$ cat config.mk
export PLATFORM = asap7
export DESIGN_NAME = bounded_counter_monitor
export DESIGN_NICKNAME = d
export VERILOG_FILES = /design/src/rtl/bounded_counter_monitor.sv
export SDC_FILE = /design/constraint.sdc
export NUM_CORES = 1
export LEC_CHECK = 0
export ABC_AREA = 1
export BUFFER_PORTS_ARGS = -buffer_cell BUFx2_ASAP7_75t_R
export CAP_MARGIN = 20
export CORE_MARGIN = 2.5
export CORE_UTILIZATION = 32
export CORNER = TC
export DETAILED_ROUTE_END_ITERATION = 8
export PLACE_DENSITY = 0.51
export SLEW_MARGIN = 20
export SYNTH_ARGS = -nofsm -noshare
export SYNTH_HDL_FRONTEND = slang
export SYNTH_SLANG_ARGS = --single-unit
$ cat constraint.sdc
# times in ps, capacitances in fF
create_clock -name clk -period 495 [get_ports clk]
set_clock_uncertainty 10 [all_clocks]
set_input_delay 24.75 -clock clk [delete_from_list [all_inputs] [get_ports clk]]
set_output_delay 24.75 -clock clk [all_outputs]
set_load 1 [all_outputs]
$ cat src/rtl/bounded_counter_monitor.sv
`default_nettype none
// ============================================================================
// Module   : bounded_counter_monitor
// Brief    : Enable counter (wrap/saturate) with bounded-count checker,
//            sticky fail flag, saturating violation counter and monitor FSM.
// Revision : 1.0 - initial release
// ============================================================================
module bounded_counter_monitor #(
  parameter int WIDTH = 4,
  parameter int LIMIT = 5,
  parameter int HIST  = 1,
  parameter int MODE  = 0,
  parameter int FCW   = 8
) (
  input  logic             clk,
  input  logic             rst,
  input  logic             ena,
  input  logic             clr,
  output logic [WIDTH-1:0] count,
  output logic             valid,
  output logic             wrap,
  output logic             fail,
  output logic [FCW-1:0]   fail_cnt,
  output logic [1:0]       state
);

  localparam logic [WIDTH-1:0] C_MAXV  = {WIDTH{1'b1}};
  localparam logic [WIDTH:0]   C_LIMIT = (WIDTH+1)'(LIMIT);
  localparam logic [FCW-1:0]   C_FMAX  = {FCW{1'b1}};

  localparam logic [1:0] S_IDLE = 2'd0;
  localparam logic [1:0] S_RUN  = 2'd1;
  localparam logic [1:0] S_FAIL = 2'd2;

  logic [WIDTH-1:0] r_count;
  logic             r_wrap;
  logic             r_fail;
  logic [FCW-1:0]   r_fail_cnt;
  logic [1:0]       r_state;
  logic [1:0]       w_next_state;
  logic [HIST-1:0]  r_hist;
  logic             w_hist_in;
  logic             w_ena_dly;
  logic             w_at_max;
  logic             w_below;
  logic             w_viol;

  assign w_at_max  = (r_count == C_MAXV);
  assign w_hist_in = ena & ~clr;
  assign w_ena_dly = r_hist[HIST-1];
  // Widened compare keeps LIMIT == 2**WIDTH from ever flagging
  assign w_below   = ({1'b0, r_count} < C_LIMIT);
  assign w_viol    = w_ena_dly & ~w_below;

  always_ff @(posedge clk or posedge rst) begin
    if (rst) begin
      r_count <= '0;
      r_wrap  <= 1'b0;
    end else begin
      r_wrap <= ena & ~clr & w_at_max;
      if (clr) begin
        r_count <= '0;
      end else if (ena) begin
        if (!w_at_max) begin
          r_count <= r_count + 1'b1;
        end else if (MODE == 0) begin
          r_count <= '0;
        end
      end
    end
  end

  generate
    if (HIST == 1) begin : g_hist_single
      always_ff @(posedge clk or posedge rst) begin
        if (rst) r_hist <= '0;
        else     r_hist <= w_hist_in;
      end
    end else begin : g_hist_shift
      always_ff @(posedge clk or posedge rst) begin
        if (rst) r_hist <= '0;
        else     r_hist <= {r_hist[HIST-2:0], w_hist_in};
      end
    end
  endgenerate

  always_ff @(posedge clk or posedge rst) begin
    if (rst) begin
      r_fail     <= 1'b0;
      r_fail_cnt <= '0;
    end else if (clr) begin
      r_fail     <= 1'b0;
      r_fail_cnt <= '0;
    end else if (w_viol) begin
      r_fail <= 1'b1;
      if (r_fail_cnt != C_FMAX) r_fail_cnt <= r_fail_cnt + 1'b1;
    end
  end

  always_ff @(posedge clk or posedge rst) begin
    if (rst) r_state <= S_IDLE;
    else     r_state <= w_next_state;
  end

  always_comb begin
    w_next_state = r_state;
    if (clr) begin
      w_next_state = S_IDLE;
    end else if (w_viol) begin
      w_next_state = S_FAIL;
    end else begin
      case (r_state)
        S_IDLE:  if (ena) w_next_state = S_RUN;
        S_RUN:   w_next_state = S_RUN;
        S_FAIL:  w_next_state = S_FAIL;
        default: w_next_state = S_IDLE;
      endcase
    end
  end

  always_comb begin
    state    = r_state;
    count    = r_count;
    wrap     = r_wrap;
    fail     = r_fail;
    fail_cnt = r_fail_cnt;
    valid    = w_ena_dly & w_below;
  end

endmodule
`default_nettype wire

==> results.yml, run 1 <==
global_routing:
  grt_pass1_wl_microns: 450
  grt-ovfl-total: 0
  grt_pass1_vias: 937
  grt_max_degree: 18
  grt_util_all_layers_pct: 2.60
clock_network:
  hold_buffers: 3
  tritoncts: "done"
  clk_latency_ps: 44
  cts_root_buf: "BUFx2"
  cts_max_level: 1
  ctsResizeCount: 0
  clock_path_buffers: 2
  clkSinkCount: 17
  clk_pin_slew_ps: 30
  cts_setup_buffers: 0
  cts_buffers: 3
status:
  status: "finished clean"
die:
  ios: 21
  num_rows: 24
  die_area_sq_um: 138
  dieWidth_microns: 11.7
  core_sq_um: 43.4
  die_y_microns: 11.7
  start_util_pct: 33.5
worst_setup_path:
  crit_type: "register to register"
  arrival_ps: 315
  reg2reg_from: "fail_cnt[0]$_DFFE_PP0P_"
  cp.required_ps: 528
  worstSetupStartpoint: "fail_cnt[0]$_DFFE_PP0P_"
  cp-end-kind: "register"
  crit_fanout: 7
  critPathLaunchType: "register"
pwr:
  switching_share_pct: 32.7
  power.density_mw_per_mm2: 3910
  pwr-share-seq_pct: 41.0
  internal_power_w: 0.0000489
  power_leakage_nw: 12.1
  p_comb_share_pct: 21.2
  clockPowerShare_pct: 37.8
  power.switching_w: 0.0000238
  total_power_w: 0.0000728
  max-vdd-ir-drop_mv: 1.11
synthesis:
  ys_seq_area_share_pct: 44.3
  ys_warn_count: 1
  netlist.area_leader.share_pct: 44.3
  synthDistinctLibCells: 20
  yosys.area.top_type: "DFFASRHQNx1"
  synth.area.top_cells: "DFFASRHQNx1 (44%), INVx1 (8.1%), AOI21x1 (8.0%), NOR2x1 (7.2%), OAI21x1 (7.2%)"
  synth_seq_cells: 17
  syn-cell-area_sq_um: 14.6
  synthCells: 110
  synth.avg_cell_area_sq_um: 0.132
final_layout:
  diodes: 0
  drive_above_1_share_pct: 24.5
  final_common_cell: "INVx1"
  fin_cells: 199
  final_cell_mix: "INVx1 (27), BUFx2 (26), DFFASRHQNx1 (17), TIEHIx1 (17), NOR2x1 (12)"
  syn_to_final_growth_pct: 27.9
  layout.nets: 156
route:
  wl_per_cell_microns: 1.42
  m3_length_microns: 123
  first_pass_iters: 2
  drc_errors: 0
  avgViaCountPerCell: 4.98
  wirelength_microns: 282
  wl_m4_microns: 24
  ant_nets: 0
  m2Wirelength_microns: 124
  vias: 992
  drtIter0Drc: 4
sta:
  relSlewSlack_pct: 54.8
  setup_viol: 0
  drv_slew: 0
  rsz0062_at_grt: "false"
  fin_crit_ps: 282
  post-route-period-util_pct: 57.0
  hold_viol: 0
  setup_tns_ps: 0
  worstMarginPinSlew_ps: 145
  max_freq_ghz: 3.54
hold_path:
  min_from: "clr"
  worstHoldPathType: "input pin to register"
placed_design:
  io_buffers: 20
  gp_congestion: 0.498
  dp_hpwl_microns: 225
  placed_cells: 192
run:
  drv_cap: 0
## kinds of logic (layout without fill, tap and decap cells)
| kind of cell | after synthesis | count (layout) | synth area share (%) |
|---|---|---|---|
| buffers and inverters | 31 | 56 | 10.5 |
| AOI/OAI and AO/OA | 29 | 29 | 22.4 |
| DFF | 17 | 17 | 44.3 |
| other | 1 | 17 | 0.301 |
| and+or+nand+nor | 32 | 32 | 22.4 |
## through the flow
stage	area, sq um	setup WS (ps)	hold WS, ps	util, %
after global routing	18.6	202	2.69	42.9
after floorplan	15.3	235	27.8	-
after global placement	18.0	221	41.4	41.4
final	18.6	213	3.87	42.9
after detailed placement	18.0	216	41.2	41.4
after CTS	18.6	213	1.19	42.9
## routing by layer
metal / track usage [%] / vias to the layer above / part of all wire (%)
M1: - / 403 / -
M2: 5.80 / 546 / 44
M3: 4.62 / 30 / 44
M4: 1.45 / 13 / 8.5
M5: 0.862 / 0 / 3.2
M6: 0 / 0 / 0
M7: 0 / - / 0
## cells in the mapped netlist, drive strengths merged
cell / number
AND2: 1
AND3: 5
AO21: 5
AOI21: 10
AOI211: 1
BUF: 2
DFFASRHQN: 17
INV: 29
NAND2: 8
NAND3: 1
NOR2: 14
NOR3: 3
OA21: 2
OA211: 2
OAI21: 9
TIEHI: 1
## area by class of cell
cell class,instances,area (sq um)
Tie cell,17,0.744
Sequential cell,17,6.44
Timing Repair Buffer,23,1.68
Fill cell,232,24.8
Clock buffer,4,0.423
Tap cell,48,1.40
Inverter,29,1.39
Multi-Input combinational cell,61,6.53
## path summary, 6_finish.rpt
path	slack, ps	cells past startpoint	to
worst min register to register	50	1	count[3]$_DFFE_PP0P_
worst min-delay path	4	3	state[0]$_DFFE_PP0P_
min in group asynchronous	15	3	fail_cnt[0]$_DFFE_PP0P_
max in group asynchronous	429	3	fail_cnt[4]$_DFFE_PP0P_
worst max register to register	213	7	fail_cnt[3]$_DFFE_PP0P_
worst max-delay path	213	7	fail_cnt[3]$_DFFE_PP0P_
## flip-flops by register name, summed over array words and instances (netlist names)
signal / count
count: 4
fail: 1
fail_cnt: 8
r_hist: 1
state: 2
wrap: 1
## critical path, stage by stage (launching register included)
cell         delay (ps)
DFFASRHQNx1          84
NOR2x2               28
NAND2x2              29
NOR2x2               21
AOI21x1              47
INVx4                25
OAI21x1              18
NOR2x1               14
## power by group through the flow
| stage | registers (W) | clock network, W | logic [W] |
|---|---|---|---|
| global route | 0.0000301 | 0.0000296 | 0.0000166 |
| floorplan | 0.0000305 | 0 | 0.0000113 |
| global placement | 0.0000307 | 0 | 0.0000152 |
| finish | 0.0000299 | 0.0000275 | 0.0000154 |
| detailed placement | 0.0000308 | 0 | 0.0000152 |
| CTS | 0.0000299 | 0.0000283 | 0.0000157 |
Note: power is estimated with default switching activity, not from simulation.
==> run 2, diff against run 1 <==
==> constraint.sdc (replaced) <==
# times in ps, capacitances in fF
create_clock -name clk -period 280 [get_ports clk]
set_clock_uncertainty 10 [all_clocks]
set_input_delay 14 -clock clk [delete_from_list [all_inputs] [get_ports clk]]
set_output_delay 14 -clock clk [all_outputs]
set_load 1 [all_outputs]
==> run 2 against run 1 <==
Against the previous run: total power increased by 62%; sequential share of layout area decreased by 0.61 points; clock power is 34% higher; sequential power is 76% higher; hold slack worse by 1.2 ps; via count decreased by 0.30%; critical path depth up 1; wire length grew 0.35%.
==> results.yml, run 2 (synthesized netlist as in run 1, its figures left out) <==
sta:
  fin_crit_ps: 258
  post-route-period-util_pct: 92.2
  hold_viol: 0
  setup_viol: 0
  max_freq_ghz: 3.87
  rsz0062_at_grt: "false"
  relSlewSlack_pct: 55.8
  setup_tns_ps: 0
  worstMarginPinSlew_ps: 141
  hold_slack_ps: 2.66
  timing.final.ws_setup_ps: 21.8
  drv_slew: 0
worst_setup_path:
  cpMaxStageDelayCell: "DFFASRHQNx1"
  cp-end-kind: "register"
  cpPeakStageDelay_ps: 80
  cp.required_ps: 299
  path_buf_inv: 2
  critPathLaunchType: "register"
  path_common_cell: "NOR2x2"
  crit_fanout: 7
  crit_chain: "NOR2x2 > NAND2x2 > NOR2x2 > AOI21x1 > BUFx6f > INVx4 > OAI21x1 > NOR2x1"
  crit_family: "simple AND/OR/NAND/NOR gates"
  crit_type: "register to register"
  arrival_ps: 277
clock_network:
  cts_buffers: 3
  clock_path_buffers: 2
  ctsResizeCount: 0
  cts_max_level: 1
  tritoncts: "done"
  clk_pin_slew_ps: 30
  cts_root_buf: "BUFx2"
  clk_latency_ps: 44
  clkSinkCount: 17
route:
  wl_per_cell_microns: 1.39
  drc_errors: 0
  wirelength_microns: 283
  ant_nets: 0
  avgViaCountPerCell: 4.85
  first_pass_iters: 2
  drtIter0Drc: 9
  vias: 989
global_routing:
  grt_max_degree: 18
  grt_pass1_wl_microns: 459
  grt_util_all_layers_pct: 2.64
  grt-ovfl-total: 0
  grt_pass1_vias: 961
die:
  num_rows: 24
  core_sq_um: 43.4
  start_util_pct: 33.5
  ios: 21
  die_area_sq_um: 138
  die_y_microns: 11.7
  dieWidth_microns: 11.7
final_layout:
  fin_cells: 204
  final_cell_mix: "BUFx2 (29), INVx1 (27), DFFASRHQNx1 (17), TIEHIx1 (17), NOR2x1 (12)"
  drive_above_1_share_pct: 26.9
  final_common_cell: "BUFx2"
  largest_register_ffs: 8
  diodes: 0
  syn_to_final_growth_pct: 30.2
  layout.nets: 161
  fill_cells: 247
placed_design:
  dp_hpwl_microns: 228
  gp_congestion: 0.498
  placed_cells: 194
  place_ws_ps: 10.9
  io_buffers: 20
pwr:
  power.density_mw_per_mm2: 6210
  power_leakage_nw: 12.8
  max-vdd-ir-drop_mv: 1.38
  total_power_w: 0.000118
status:
  status: "finished clean"
run:
  drv_cap: 0
hold_path:
  worstHoldPathType: "input pin to register"
## run 2: cell types whose count changed in the layout (fill, tap and decap cells not counted)
| cell | change |
|---|---|
| BUFx2 | +3 |
| BUFx3 | +2 |
| BUFx6f | +1 |
| BUFx10 | -1 |
## run 2: worst min-delay path: cells and delay by family
kind                   cells  cell delay, ps
buffers and inverters      2              35
AOI/OAI and AO/OA          2              25
## run 2: stage by stage
stage / util, % / instance area (sq um)
2_1_floorplan: - / 15.3
5_1_grt: 43.6 / 18.9
6_report: 43.6 / 18.9
4_1_cts: 43.3 / 18.8
3_5_place_dp: 41.8 / 18.1
3_3_place_gp: 41.8 / 18.1
## run 2: path summary, 6_finish.rpt
path,start,endpoint,slack (ps),cells after the start
worst max-delay path,fail_cnt[1]$_DFFE_PP0P_,fail_cnt[0]$_DFFE_PP0P_,22,8
worst min-delay path,clr,count[3]$_DFFE_PP0P_,3,4
worst max register to register,fail_cnt[1]$_DFFE_PP0P_,fail_cnt[0]$_DFFE_PP0P_,22,8
worst min register to register,count[3]$_DFFE_PP0P_,count[3]$_DFFE_PP0P_,51,1
max in group asynchronous,rst,fail_cnt[4]$_DFFE_PP0P_,227,3
min in group asynchronous,rst,fail_cnt[1]$_DFFE_PP0P_,5,3
## run 2: repair_timing
| item | in CTS | in global routing |
|---|---|---|
| hold buffers | 5 | 0 |
| endpoints found under the setup margin | 0 | 1 |
| hold endpoints to repair | 23 | 0 |
| setup buffers | 0 | 1 |
## run 2: per-layer routing
layer	routed length, microns	GRT usage [%]	share of wire (%)	vias up
M7	0	0	0	-
M5	11	0.862	3.9	0
M2	116	5.43	41	520
M3	127	5.04	45	40
M1	-	-	-	413
M6	0	0	0	0
M4	26	1.57	9.2	16
## run 2: area by class of cell
class	instances	area (sq um)	area share, %
clock buffers	4	0.292	1.54
inverters	29	1.39	7.31
multi-input cells	61	6.53	34.5
flip-flops and latches	17	6.44	34.0
well taps	48	1.40	7.39
tie cells	17	0.744	3.93
repair buffers	28	2.14	11.3
## run 2: power breakdown
| group | switching [W] | leakage (nW) | internal, W |
|---|---|---|---|
| logic | 0.0000151 | 10.1 | 0.0000130 |
| clock network | 0.0000222 | 0.273 | 0.0000146 |
| registers | 0.00000456 | 2.48 | 0.0000482 |
| total | 0.0000418 | 12.8 | 0.0000757 |
==> run 3, diff against run 2 <==
--- a/config.mk
+++ b/config.mk
@@ -8,11 +8,14 @@
 export ABC_AREA = 1
 export BUFFER_PORTS_ARGS = -buffer_cell BUFx2_ASAP7_75t_R
 export CAP_MARGIN = 20
+export CORE_ASPECT_RATIO = 0.8
 export CORE_MARGIN = 2.5
 export CORE_UTILIZATION = 32
 export CORNER = TC
 export DETAILED_ROUTE_END_ITERATION = 8
 export PLACE_DENSITY = 0.51
+export RECOVER_POWER = 100
+export SKIP_CTS_REPAIR_TIMING = 1
 export SLEW_MARGIN = 20
 export SYNTH_ARGS = -nofsm -noshare
 export SYNTH_HDL_FRONTEND = slang
==> run 3 against run 2 <==
Against the previous run: global-route usage about the same; cell area decreased by 1.1%; utilization increased by 0.69 points; wire length increased by 3.9%; final cell count decreased by 2.9%; non-clock buffer count unchanged; largest power group unchanged.
==> results.yml, run 3 (synthesized netlist as in run 1, its figures left out) <==
status:
  status: "finished clean"
global_routing:
  grt-ovfl-total: 0
  grt_max_degree: 18
  grt_util_all_layers_pct: 2.62
  grt_pass1_wl_microns: 458
  grt_pass1_vias: 936
route:
  wirelength_microns: 294
  drc_errors: 0
  wl_per_cell_microns: 1.48
  first_pass_iters: 2
  drtIter0Drc: 2
  avgViaCountPerCell: 5.14
  ant_nets: 0
  vias: 1017
hold_path:
  hold_path_depth: 4
  min_from: "clr"
  holdPathEnd: "count[3]$_DFFE_PP0P_"
  worstHoldPathType: "input pin to register"
final_layout:
  fill_cells: 239
  utilization_pct: 44.3
  final_cell_mix: "BUFx2 (31), INVx1 (27), DFFASRHQNx1 (17), TIEHIx1 (17), NOR2x1 (12)"
  drive_above_1_share_pct: 26.9
  diodes: 0
  final_common_cell: "BUFx2"
  layout.nets: 161
  syn_to_final_growth_pct: 28.8
  largest_register_ffs: 8
worst_setup_path:
  timing.rr.end: "fail_cnt[5]$_DFFE_PP0P_"
  ff2ff_path_depth: 8
  r2r_slack_ps: 24
  crit_type: "register to register"
  cp.required_ps: 297
  arrival_ps: 273
  worstSetupStartpoint: "fail_cnt[1]$_DFFE_PP0P_"
  crit_chain: "NOR2x2 > NAND2x2 > NOR2x2 > AOI21x1 > BUFx6f > INVx4 > OAI21x1 > NOR2x1"
  critPathLaunchType: "register"
  cpPeakStageDelay_ps: 80
  cp-end-kind: "register"
  path_common_cell: "NOR2x2"
  reg2reg_from: "fail_cnt[1]$_DFFE_PP0P_"
  cpMaxStageDelayCell: "DFFASRHQNx1"
  crit_fanout: 7
sta:
  setup_tns_ps: 0
  fin_crit_ps: 256
  rsz0062_at_grt: "false"
  relSlewSlack_pct: 54.4
  max_freq_ghz: 3.90
  drv_slew: 0
  timing.final.ws_setup_ps: 23.7
  worstMarginPinSlew_ps: 146
  hold_viol: 0
  post-route-period-util_pct: 91.5
  setup_viol: 0
placed_design:
  io_buffers: 20
  place_ws_ps: 11.3
  dp_hpwl_microns: 241
  gp_congestion: 0.490
clock_network:
  cts_root_buf: "BUFx2"
  clk_latency_ps: 44
  clock_path_buffers: 2
  clk_pin_slew_ps: 29
  tritoncts: "done"
  cts_max_level: 1
  cts_buffers: 3
  clkSinkCount: 17
die:
  start_util_pct: 34.4
  core_sq_um: 42.3
  dieWidth_microns: 12.5
  die_y_microns: 11.0
  num_rows: 21
  die_area_sq_um: 138
  ios: 21
pwr:
  power_leakage_nw: 12.7
  power.density_mw_per_mm2: 6260
  max-vdd-ir-drop_mv: 2.11
run:
  drv_cap: 0
[run 3: cell count changes in the layout (fill, tap and decap cells not counted)]
cell,previous run,this run
BUFx2,29,31
BUFx3,2,0
[run 3: critical path, delay by kind of cell, from the launching register on]
family,cells,cell delay (ps)
simple gates,4,80
buf+inv,2,39
compound gates,2,27
flops,1,80
[run 3: layout make-up]
cell class              count  area, sq um  share of cell area (%)
inverters                  29         1.39                    7.39
multi-input cells          61         6.53                    34.9
clock buffers               4        0.292                    1.56
well taps                  42         1.22                    6.54
repair buffers             28         2.11                    11.3
tie cells                  17        0.744                    3.97
flip-flops and latches     17         6.44                    34.4
[run 3: stage by stage]
step	power [W]	hold slack (ps)	cell area, sq um	instances
2_1_floorplan	0.0000738	17.1	15.3	126
3_3_place_gp	0.0000814	31.0	18.0	188
3_5_place_dp	0.0000816	31.9	18.0	188
4_1_cts	0.000117	-22.6	18.3	192
5_1_grt	0.000123	1.11	18.7	198
6_report	0.000117	2.42	18.7	198
[run 3: worst max-delay path by stage]
| stage | endpoint | slack [ps] |
|---|---|---|
| 2_1_floorplan | fail_cnt[0]$_DFFE_PP0P_ | 20 |
| 3_3_place_gp | fail_cnt[2]$_DFFE_PP0P_ | 15 |
| 3_5_place_dp | fail_cnt[2]$_DFFE_PP0P_ | 11 |
| 4_1_cts | fail_cnt[5]$_DFFE_PP0P_ | 9 |
| 5_1_grt | fail_cnt[5]$_DFFE_PP0P_ | 13 |
| 6_report | fail_cnt[5]$_DFFE_PP0P_ | 24 |
[run 3: per-layer routing]
layer	share of wire, %	routed length (microns)	GRT usage, %
M5	3.1	9	0.586
M7	0	0	0
M2	42	123	5.76
M3	45	131	4.65
M6	0	0	0
M4	10	30	1.91
[run 3: report_power, final]
part / total, W / switching (W) / internal (W)
sequential: 0.0000528 / 0.00000463 / 0.0000482
combinational: 0.0000282 / 0.0000152 / 0.0000130
clock: 0.0000363 / 0.0000217 / 0.0000146
total: 0.000117 / 0.0000416 / 0.0000757
